$ cat config.mk
export PLATFORM = asap7
export DESIGN_NAME = somador_serial
export DESIGN_NICKNAME = d
export VERILOG_FILES = /design/src/rtl/somador_serial.sv
export SDC_FILE = /design/constraint.sdc
export NUM_CORES = 1
export LEC_CHECK = 0
export BUFFER_PORTS_ARGS = -buffer_cell BUFx4_ASAP7_75t_R
export CAP_MARGIN = 0
export CORE_UTILIZATION = 55
export CORNER = TC
export CTS_BUF_LIST = BUFx4_ASAP7_75t_R
export CTS_CLUSTER_SIZE = 14
export DETAILED_ROUTE_END_ITERATION = 7
export PLACE_DENSITY = 0.9
export REMOVE_ABC_BUFFERS = 1
export SLEW_MARGIN = 0
export SYNTH_ARGS = -nofsm -noshare
export SYNTH_HDL_FRONTEND = slang
export SYNTH_SLANG_ARGS = --single-unit
$ cat constraint.sdc
# times in ps, capacitances in fF
create_clock -name clk -period 597 [get_ports clk]
set_clock_uncertainty 15 [all_clocks]
set_input_delay 59.7 -clock clk [delete_from_list [all_inputs] [get_ports clk]]
set_output_delay 59.7 -clock clk [all_outputs]
set_load 1 [all_outputs]
$ cat src/rtl/somador_serial.sv
// Bit-serial WIDTH-bit adder: one full-adder bit per clock, LSB first, start/busy/done handshake.
// Optional subtract mode (Sub port, A - B - Cin) is compiled in with `define SOMADOR_SUB_EN.
module somador_serial #(
  parameter int WIDTH = 8
) (
  input  logic             clk,
  input  logic             rst_n,
  input  logic             start,
  input  logic [WIDTH-1:0] A,
  input  logic [WIDTH-1:0] B,
  input  logic             Cin,
`ifdef SOMADOR_SUB_EN
  input  logic             Sub,
`endif
  output logic [WIDTH-1:0] S,
  output logic             Cout,
  output logic             Ovf,
  output logic             busy,
  output logic             done
);

  localparam int CW = (WIDTH > 1) ? $clog2(WIDTH) : 1;
  localparam logic [CW-1:0] LAST = CW'(WIDTH - 1);

  typedef enum logic [1:0] {IDLE, SHIFT, DONE} state_t;

  state_t           state_q, state_d;
  logic [WIDTH-1:0] a_q, a_d, b_q, b_d, res_q, res_d, s_q, s_d;
  logic [CW-1:0]    cnt_q, cnt_d;
  logic             c_q, c_d, sub_q, sub_d;
  logic             cout_q, cout_d, ovf_q, ovf_d;
  logic             sub_in, bit_s, bit_c;

`ifdef SOMADOR_SUB_EN
  assign sub_in = Sub;
`else
  assign sub_in = 1'b0;
`endif

  assign bit_s = a_q[0] ^ b_q[0] ^ c_q;
  assign bit_c = (a_q[0] & b_q[0]) | (a_q[0] & c_q) | (b_q[0] & c_q);

  always_comb begin
    state_d = state_q;
    a_d     = a_q;
    b_d     = b_q;
    res_d   = res_q;
    cnt_d   = cnt_q;
    c_d     = c_q;
    sub_d   = sub_q;
    s_d     = s_q;
    cout_d  = cout_q;
    ovf_d   = ovf_q;
    case (state_q)
      IDLE, DONE: begin
        state_d = IDLE;
        if (start) begin
          // Subtraction is A + ~B + ~Cin; borrow is the inverted final carry.
          a_d     = A;
          b_d     = sub_in ? ~B : B;
          c_d     = sub_in ? ~Cin : Cin;
          sub_d   = sub_in;
          res_d   = '0;
          cnt_d   = '0;
          state_d = SHIFT;
        end
      end
      SHIFT: begin
        res_d = {bit_s, res_q[WIDTH-1:1]};
        a_d   = a_q >> 1;
        b_d   = b_q >> 1;
        c_d   = bit_c;
        cnt_d = cnt_q + CW'(1);
        if (cnt_q == LAST) begin
          // c_q here is the carry into the MSB, needed for signed overflow.
          s_d     = {bit_s, res_q[WIDTH-1:1]};
          cout_d  = bit_c ^ sub_q;
          ovf_d   = c_q ^ bit_c;
          cnt_d   = '0;
          state_d = DONE;
        end
      end
      default: state_d = IDLE;
    endcase
  end

  always_ff @(posedge clk or negedge rst_n) begin
    if (!rst_n) begin
      state_q <= IDLE;
      a_q     <= '0;
      b_q     <= '0;
      res_q   <= '0;
      cnt_q   <= '0;
      c_q     <= 1'b0;
      sub_q   <= 1'b0;
      s_q     <= '0;
      cout_q  <= 1'b0;
      ovf_q   <= 1'b0;
    end else begin
      state_q <= state_d;
      a_q     <= a_d;
      b_q     <= b_d;
      res_q   <= res_d;
      cnt_q   <= cnt_d;
      c_q     <= c_d;
      sub_q   <= sub_d;
      s_q     <= s_d;
      cout_q  <= cout_d;
      ovf_q   <= ovf_d;
    end
  end

  assign S    = s_q;
  assign Cout = cout_q;
  assign Ovf  = ovf_q;
  assign busy = (state_q == SHIFT);
  assign done = (state_q == DONE);

endmodule

Word-level counts from Yosys, hierarchy flattened
Index checks and enable logic that the tools add are counted.

Equal/unequal tests: 5. Bitwise gates (word level): 8. $add $sub $neg: 1. Mux-type cells: 14. Reduce and logical (&&, ||, !) cells: 5.

Operators with widths (number): one-hot mux 8 bit (2 select lines) (3); 2-to-1 mux 8 bit (3); 2-to-1 mux 3 bit (2); one-hot mux 3 bit (2 select lines) (1); one-hot mux 2 bit (2 select lines) (1); AND reduction 2 bit (2); adder 3 x 1 -> 3 bit (second input constant) (1); AND 1 bit (3); equality test 3 bit (second input constant) (1); bitwise XOR 1 bit (3); equality test 2 x 1 -> 1 bit (second input constant) (1); equality test 2 bit (second input constant) (1); logical NOT 2 bit (1); 2-to-1 mux 1 bit (2); 2-to-1 mux 2 bit (1); inequality test 2 x 1 -> 1 bit (second input constant) (1); inequality test 2 bit (second input constant) (1); OR 1 bit (2); one-hot mux 1 bit (2 select lines) (1); nonzero test 2 bit (1); OR reduction 2 bit (1).

Input port bits: 20. Flip-flop bits (word level): 40. Output and inout port bits: 12. Logic and storage cells: 42.

Depth between registers and ports, before layout
Gate-level depths: netlist of the first run.

Word-level depth: 4. Depth in mapped cells: 6. Depth with buffers taken out: 5.

Worst setup path before layout of the first run
No wires, ideal clock.

Path type: reg2out. Start: reg state_q[0]. End: out busy. Path buffers: 1. Slack: 354.7 ps. Data required time: 522.3 ps. Arrival: 167.6 ps. Cell stages (with the launch flop): 5. Cell sequence: DFFASRHQNx1 -> INVx2 -> NAND2x2 -> INVx3 -> BUFx4f.

Longest elaborated chain between the ends: 1.

Ends and longest elaborated chain: from (decl) (RTL line 27) `state_t state_q, state_d;`; from (signal assigned) (RTL line 100) `state_q <= state_d;`; equality test 2 x 1 -> 1 bit (RTL line 116) `assign busy = (state_q == SHIFT);`; to (decl) (RTL line 18) `output logic busy,`.

No other way between the ends.

Worst setup path after layout of the first run
Ends and elaborated chain as after synthesis.

==> impl_metrics.toml, run 1 <==
[run_status]
status = "finished clean"

[floorplan]
fp-row-count = 25
core_area_um2 = 47.0
start_util = 0.578
dieArea_um2 = 81.5
die_height_um = 9.03
ios = 32
die_width_um = 9.03

[synthesis]
synth_area_leaders = "DFFASRHQNx1 (54%), AO221x1 (8.0%), AND3x1 (5.2%), INVx1 (5.2%), AOI21x1 (4.3%)"
yosysSeqAreaShare = 0.544
synthCells = 166
yosys_warnings = 1
yosysMostFrequentCell = "DFFASRHQNx1"
synth_top_area_share = 0.544
ys_types = 29
ys_seq_elements = 39
netlist_area_um2 = 27.2
synth_area_per_cell_um2 = 0.164
synthFlopType = "DFFASRHQNx1"
ys_top_cells_by_count = "DFFASRHQNx1 (39), INVx1 (32), AND3x1 (16)"
synth-async-reset-ratio = 1.00
synth_area_leader_cell = "DFFASRHQNx1"

[power]
ir_drop_mv = 2.48
cellLeakagePower_nw = 19.1
pwr_density_cell_nw_per_um2 = 10900

[finish]
finalNetCount = 250
multi_input_area_um2 = 9.52
area_delta_synth_final_pct = 21.5
diodes = 0
drive_gt1_frac = 0.226
fill_cells = 233
regArea_um2 = 14.8

[placement]
portBuffers = 31
dp.final_hpwl_um = 334
gp_congestion = 0.525
pre_cts_ws_ps = 210

[detailed_routing]
first_pass_iters = 3
wl_um = 452
drcViolationCount = 0
wire_per_inst_um = 1.61
drt-initial-drc-count = 86
via_count = 1765
viasPerCell = 6.30
ant_nets = 0

[sta]
fin_tns_setup_ps = 0
whs_ps = 1.69
tightest_slew_ps = 150
setup_slack_ps = 145
setup_viol = 0
relSlewSlack = 0.531
finalMaxSlewViolations = 0
timing.fmax_mhz = 2210
hold_viol_final = 0
final.min_clock_period_ps = 452
rsz0062_at_grt = "no"
timing.final.crit_share = 0.757

[worst_setup_path]
slowest_stage = "DFFASRHQNx1"
crit_fanout = 22
critical_path_class = "register to primary output"
crit_required_ps = 522
r2r-end = "cnt_q[1]"
path_cells = "INVx2 -> NAND2x2 -> INVx3 -> BUFx4"
end_kind = "primary output"
cp.arrival_ps = 377
worst_setup_path_start_kind = "register"
critical_path.top_delay_family = "buffers and inverters"
critPathBufInv = 3
slowest_delay_ps = 124
r2r_start = "state_q[0]"
cp_num_cells = 4
rr_worst_depth = 3
cp-startpoint = "state_q[0]"
r2r_setup_slack_ps = 236

[global_route]
grt_overflow_total = 0
grt_usage = 0.0715
grt_pass1_vias = 1589
grt_max_degree = 40
grt_pass1_wl_um = 719

[flow_run]
drv_cap = 0

[clocking]
ctsLongestPathBuffers = 2
cts_tree = "built"
holdBufCountCts = 0
cts_resized = 0
clock-sinks = 39
cts_setup_buffers = 0
numCtsBuffers = 5
root_buffer = "BUFx4"
clk_latency_ps = 55
clk_pin_slew_ps = 22
htree_levels = 2

[worst_hold_path]
hp-class = "primary input to async pin"
final cells by class:
type | instances | area share
inverters | 35 | 0.0508
clock inverters | 3 | 0.00574
multi-input cells | 78 | 0.288
flip-flops and latches | 39 | 0.448
repair buffers | 31 | 0.0958
tie cells | 39 | 0.0517
clock buffers | 5 | 0.0155
well taps | 50 | 0.0442
layout by cell type, fill, tap and decap left out:
| cell type | count |
|---|---|
| AOI21x1 | 10 |
| XOR2x2 | 1 |
| OR3x1 | 2 |
| NOR2x1 | 1 |
| NAND2x2 | 1 |
| OAI22x1 | 7 |
| OA211x2 | 1 |
| AO31x2 | 2 |
| DFFASRHQNx1 | 39 |
| INVx1 | 32 |
| NOR3x1 | 1 |
| AO221x1 | 15 |
| TIEHIx1 | 39 |
| OR4x1 | 1 |
| OA21x2 | 1 |
| INVx3 | 2 |
| AND2x2 | 2 |
| AND4x1 | 9 |
| FAx1 | 1 |
| OA31x2 | 2 |
| BUFx4 | 36 |
| AND3x1 | 16 |
| INVx8 | 1 |
| AO21x1 | 3 |
| INVx2 | 3 |
| AO32x1 | 2 |
layer usage:
| metal | vias up | track usage | routed length [µm] |
|---|---|---|---|
| M7 | - | 0 | 0 |
| M6 | 0 | 0 | 0 |
| M5 | 0 | 0.0354 | 31 |
| M4 | 25 | 0.0240 | 47 |
| M3 | 118 | 0.136 | 218 |
| M2 | 961 | 0.158 | 155 |
| M1 | 661 | - | - |
kinds of logic after synthesis:
family / after synthesis / synth area share
simple gates: 33 / 0.116
buf+inv: 48 / 0.104
xor+xnor: 1 / 0.00590
flops: 39 / 0.544
compound gates: 43 / 0.220
other cells: 1 / 0.00161
fa+ha+maj: 1 / 0.00751
worst max path at each step:
stage               slack, ps  endpoint
floorplan                 279      busy
global placement          215      busy
detailed placement        210      busy
CTS                       148      busy
global route              128      busy
finish                    145      busy
metrics by stage:
stage          cells  area (µm²)   util  total power (W)
2_1_floorplan    191        27.7      -         0.000276
3_3_place_gp     272        32.3  0.687         0.000315
3_5_place_dp     272        32.3  0.687         0.000319
4_1_cts          280        33.0  0.702         0.000359
5_1_grt          280        33.0  0.702         0.000372
6_report         280        33.0  0.702         0.000359
registers in the layout (all words and copies together), names as in the netlist:
name     count
state_q      2
res_q        7
cnt_q        3
S            8
Ovf          1
c_q          1
b_q          8
Cout         1
a_q          8
power by group:
group / internal [W] / switching, W
Clock: 0.0000167 / 0.0000243
Combinational: 0.0000777 / 0.0000810
Sequential: 0.000126 / 0.0000331
No activity file was read; power rests on OpenSTA's default activity.
==> run 2: changes to the inputs <==
- clock period: 597 -> 434 ps (I/O delays scaled with it)
==> run 2 against run 1 <==
Effect of this change:
- setup slack worse by 76 ps
- clock power is 39% higher
- worst hold slack better by 2.5 ps
- sequential power is 33% higher
- routed wire length is 4.0% lower
- critical endpoint unchanged
- largest power group is now combinational cells
- highest routed layer unchanged
==> impl_metrics.toml, run 2 (synthesis gave the netlist of run 1 again) <==
[finish]
diodes = 0
area_delta_synth_final_pct = 22.3
drive_gt1_frac = 0.236
mostFrequentLayoutCells = "DFFASRHQNx1 (39), TIEHIx1 (39), BUFx4 (36)"
fill_cells = 235
fin_area_um2 = 33.2
finalNetCount = 253

[sta]
timing.final.crit_share = 0.842
setup_viol = 0
whs_ps = 4.22
tightest_slew_ps = 139
final.min_clock_period_ps = 365
rsz0062_at_grt = "no"
fin_tns_setup_ps = 0
finalMaxSlewViolations = 0
hold_viol_final = 0
relSlewSlack = 0.566
timing.fmax_mhz = 2740
setup_slack_ps = 68.6

[worst_hold_path]
min_from = "B[7]"
hp-class = "primary input to register"
hold_depth = 2

[power]
pwr_density_cell_nw_per_um2 = 14900
ir_drop_mv = 3.23
cellLeakagePower_nw = 19.3
total_power_w = 0.000495

[floorplan]
die_width_um = 9.03
dieArea_um2 = 81.5
fp-row-count = 25
start_util = 0.578
die_height_um = 9.03
core_area_um2 = 47.0
ios = 32

[worst_setup_path]
r2r_start = "state_q[1]"
crit_fanout = 17
cp.arrival_ps = 307
slowest_stage = "DFFASRHQNx1"
crit_required_ps = 376
critical_path_class = "register to primary output"
slowest_delay_ps = 114
cp-startpoint = "state_q[1]"
end_kind = "primary output"
path_cells = "NAND2x2 -> INVx3 -> BUFx4"
rr_worst_depth = 4
worst_setup_path_start_kind = "register"

[detailed_routing]
m3_length_um = 204
via_count = 1757
viasPerCell = 6.21
routed-wl-m4_um = 51
wl_um = 434
drcViolationCount = 0
first_pass_iters = 4
wl_m2_um = 149
wire_per_inst_um = 1.53
drt-initial-drc-count = 45
ant_nets = 0

[run_status]
status = "finished clean"

[placement]
dp.final_hpwl_um = 331
pre_cts_ws_ps = 134
gp_congestion = 0.521
portBuffers = 31
postPlaceCellArea_um2 = 32.4

[clocking]
clock-sinks = 39
clk_pin_slew_ps = 24
root_buffer = "BUFx4"
clk_latency_ps = 55
numCtsBuffers = 5
cts_tree = "built"
htree_levels = 2
ctsLongestPathBuffers = 2

[global_route]
grt_pass1_vias = 1612
grt_pass1_wl_um = 713
grt_max_degree = 40
grt_overflow_total = 0
grt_usage = 0.0705

[flow_run]
drv_cap = 0
==> run 2: cell count changes in the layout (fill, tap and decap cells not counted) <==
cell   previous run  this run
BUFx3             0         1
BUFx2             0         2
==> run 2: power breakdown <==
part	switching [W]	internal [W]
sequential	0.0000388	0.000173
clock	0.0000340	0.0000230
combinational	0.000117	0.000108
total	0.000190	0.000304
==> run 2: path summary, 6_finish.rpt <==
| kind | end | slack, ps |
|---|---|---|
| worst max-delay path | busy | 69 |
| worst min-delay path | b_q[7] | 4 |
| worst max register to register | Ovf | 124 |
| worst min register to register | S[1] | 42 |
| max in group asynchronous | a_q[1] | 361 |
| min in group asynchronous | S[2] | 17 |
==> run 2: metrics by stage <==
stage          std cells  utilization
2_1_floorplan        191            -
3_3_place_gp         273        0.689
3_5_place_dp         273        0.689
4_1_cts              282        0.705
5_1_grt              283        0.707
6_report             283        0.707
==> run 2: layer usage <==
metal  GRT usage  share of wire  vias to the layer above
M1             -              -                      667
M2         0.158           0.34                      946
M6             0              0                        0
M4        0.0198           0.12                       27
M7             0              0                        -
M5        0.0365          0.067                        0
M3         0.134           0.47                      117
==> run 2: repair_timing <==
item,4_1_cts,5_1_grt
setup buffers,0,0
resized for setup,0,0
hold buffers,1,1
hold endpoints to repair,39,1
==> run 2: final cells by class <==
cell class	instances	area [µm²]	area share
flip-flops and latches	39	14.8	0.445
multi-input cells	78	9.52	0.286
repair buffers	34	3.40	0.102
tie cells	39	1.71	0.0513
inverters	35	1.68	0.0504
well taps	50	1.46	0.0439
clock buffers	5	0.510	0.0154
clock inverters	3	0.190	0.00570
==> run 2: worst max-delay path, delay by kind of cell (launching register included) <==
family                 cells  cell delay (ps)
AND/OR/NAND/NOR            1               61
buffers and inverters      2               71
flip-flops                 1              114
==> run 3: changes to the inputs <==
- ABC_AREA: not set -> 1
- CORE_UTILIZATION: 55 -> 54
- PLACE_DENSITY: 0.9 -> 0.91
- clock period: 434 -> 300 ps (I/O delays scaled with it)
==> run 3 against run 2 <==
Effect of this change:
- setup slack lost 62 ps
- cell area grew 19%
- critical path depth grew 1
- first-iteration DRC count shrank 64%
- global-route usage grew 0.19 points
- sequential share of layout area shrank 7.0 points
- cell count grew 25%
- clock power grew 55%
- largest power group unchanged
==> impl_metrics.toml, run 3 <==
[synthesis]
synthCells = 196
synth_area_leaders = "DFFASRHQNx1 (49%), NAND2x1 (11%), AOI22x1 (7.2%), NAND3x1 (5.8%), INVx1 (5.8%)"
ys_types = 22
synthFlopType = "DFFASRHQNx1"
netlist_area_um2 = 30.4
synth_top_area_share = 0.486
synth-async-reset-ratio = 1.00
yosys_warnings = 1
synth_area_leader_cell = "DFFASRHQNx1"
yosysMostFrequentCell = "INVx1"
yosysSeqAreaShare = 0.486
synth_area_per_cell_um2 = 0.155
ys_top_cells_by_count = "INVx1 (40), DFFASRHQNx1 (39), NAND2x1 (38)"
ys_seq_elements = 39

[placement]
dp.final_hpwl_um = 329
gp_congestion = 0.512
portBuffers = 31
postPlaceCellArea_um2 = 36.4

[detailed_routing]
ant_nets = 0
first_pass_iters = 3
drt-initial-drc-count = 16
via_count = 1987
drcViolationCount = 0
viasPerCell = 5.61
wl_um = 484
wire_per_inst_um = 1.37

[floorplan]
core_area_um2 = 54.3
ios = 32
die_height_um = 9.50
die_width_um = 9.50
start_util = 0.560
fp-row-count = 27
dieArea_um2 = 90.3

[global_route]
grt_pass1_wl_um = 853
grt_max_degree = 40
grt_pass1_vias = 1956
grt_overflow_total = 0
grt_usage = 0.0724

[clocking]
htree_levels = 2
cts_tree = "built"
root_buffer = "BUFx4"
clk_pin_slew_ps = 24
ctsLongestPathBuffers = 2
numCtsBuffers = 5
clock-sinks = 39
clk_latency_ps = 56

[sta]
finalMaxSlewViolations = 0
timing.fmax_mhz = 3410
relSlewSlack = 0.469
final.min_clock_period_ps = 293
timing.final.crit_share = 0.977
tightest_slew_ps = 170
whs_ps = 0.0496
hold_viol_final = 0
setup_viol = 0

[power]
pwr_density_cell_nw_per_um2 = 20500
cellLeakagePower_nw = 24.5
ir_drop_mv = 6.67

[finish]
drive_gt1_frac = 0.303
fin_area_um2 = 39.4
final_common_cell = "INVx1"
finalNetCount = 320
area_delta_synth_final_pct = 29.7
diodes = 0
mostFrequentLayoutCells = "INVx1 (40), DFFASRHQNx1 (39), TIEHIx1 (39)"

[worst_hold_path]
hp-class = "primary input to register"

[worst_setup_path]
crit_fanout = 15
critical_path_class = "register to primary output"
cp.arrival_ps = 248
end_kind = "primary output"
worst_setup_path_start_kind = "register"
crit_required_ps = 255

[run_status]
status = "finished clean"

[flow_run]
drv_cap = 0
[run 3: worst paths after layout]
kind	start	endpoint	slack, ps	cells after the start
min	B[6]	b_q[6]	0.05	4
max in group asynchronous	rst_n	cnt_q[1]	209	3
max	state_q[1]	busy	7	4
min in group asynchronous	rst_n	Ovf	23	3
min reg2reg	b_q[7]	b_q[7]	42	1
max reg2reg	state_q[0]	c_q	9	5
[run 3: critical path, stage by stage (launching register included)]
cell and delay (ps):
DFFASRHQNx1 75, INVx2 17, NOR2x2 16, BUFx3 40, BUFx4 39
[run 3: where the power goes]
group | internal (W) | total (W) | leakage, nW | switching [W]
clock | 0.0000378 | 0.0000882 | 0.819 | 0.0000504
combinational | 0.000170 | 0.000436 | 17.3 | 0.000266
sequential | 0.000240 | 0.000284 | 6.43 | 0.0000436
[run 3: cell type report]
class	count	area, µm²
clock buffer	6	0.612
tie	39	1.71
fill	253	14.9
timing repair buffer	67	5.99
tap	54	1.57
inverter	42	1.90
multi-input combinational	105	12.8
sequential	39	14.8
clock inverter	2	0.117
[run 3: cell families (layout without fill, tap and decap cells)]
family,after synthesis,after routing,synth area share
AND/OR/NAND/NOR,65,65,0.237
adder cells (fa/ha/maj),1,1,0.00671
flip-flops,39,39,0.486
buffers and inverters,51,117,0.0930
XOR/XNOR,2,2,0.0105
AO/OA/AOI/OAI,37,37,0.165
other,1,39,0.00144
[run 3: stage by stage]
step,total power [W],cells,utilization,TNS [ps],worst slack (ps)
6_report,0.000808,354,0.726,0,6.98
5_1_grt,0.000841,354,0.726,-0.823,-0.823
4_1_cts,0.000809,350,0.720,0,7.44
3_5_place_dp,0.000718,315,0.671,0,9.29
3_3_place_gp,0.000710,315,0.671,0,13.7
2_1_floorplan,0.000622,225,-,-266,-28.8
[run 3: metal layers]
layer / track usage / wire length (µm) / part of all wire / up-vias
M7: 0 / 0 / 0 / -
M6: 0 / 0 / 0 / 0
M5: 0.0178 / 12 / 0.025 / 0
M4: 0.0340 / 49 / 0.10 / 14
M3: 0.150 / 251 / 0.52 / 100
M2: 0.152 / 170 / 0.35 / 1099
M1: - / - / - / 774
[run 3: what timing repair did]
item | in CTS | in global routing
endpoints found under the hold margin | 56 | 3
hold buffers | 27 | 3
setup endpoints to repair | 0 | 2
setup buffers | 0 | 1
gates resized for setup | 0 | 0
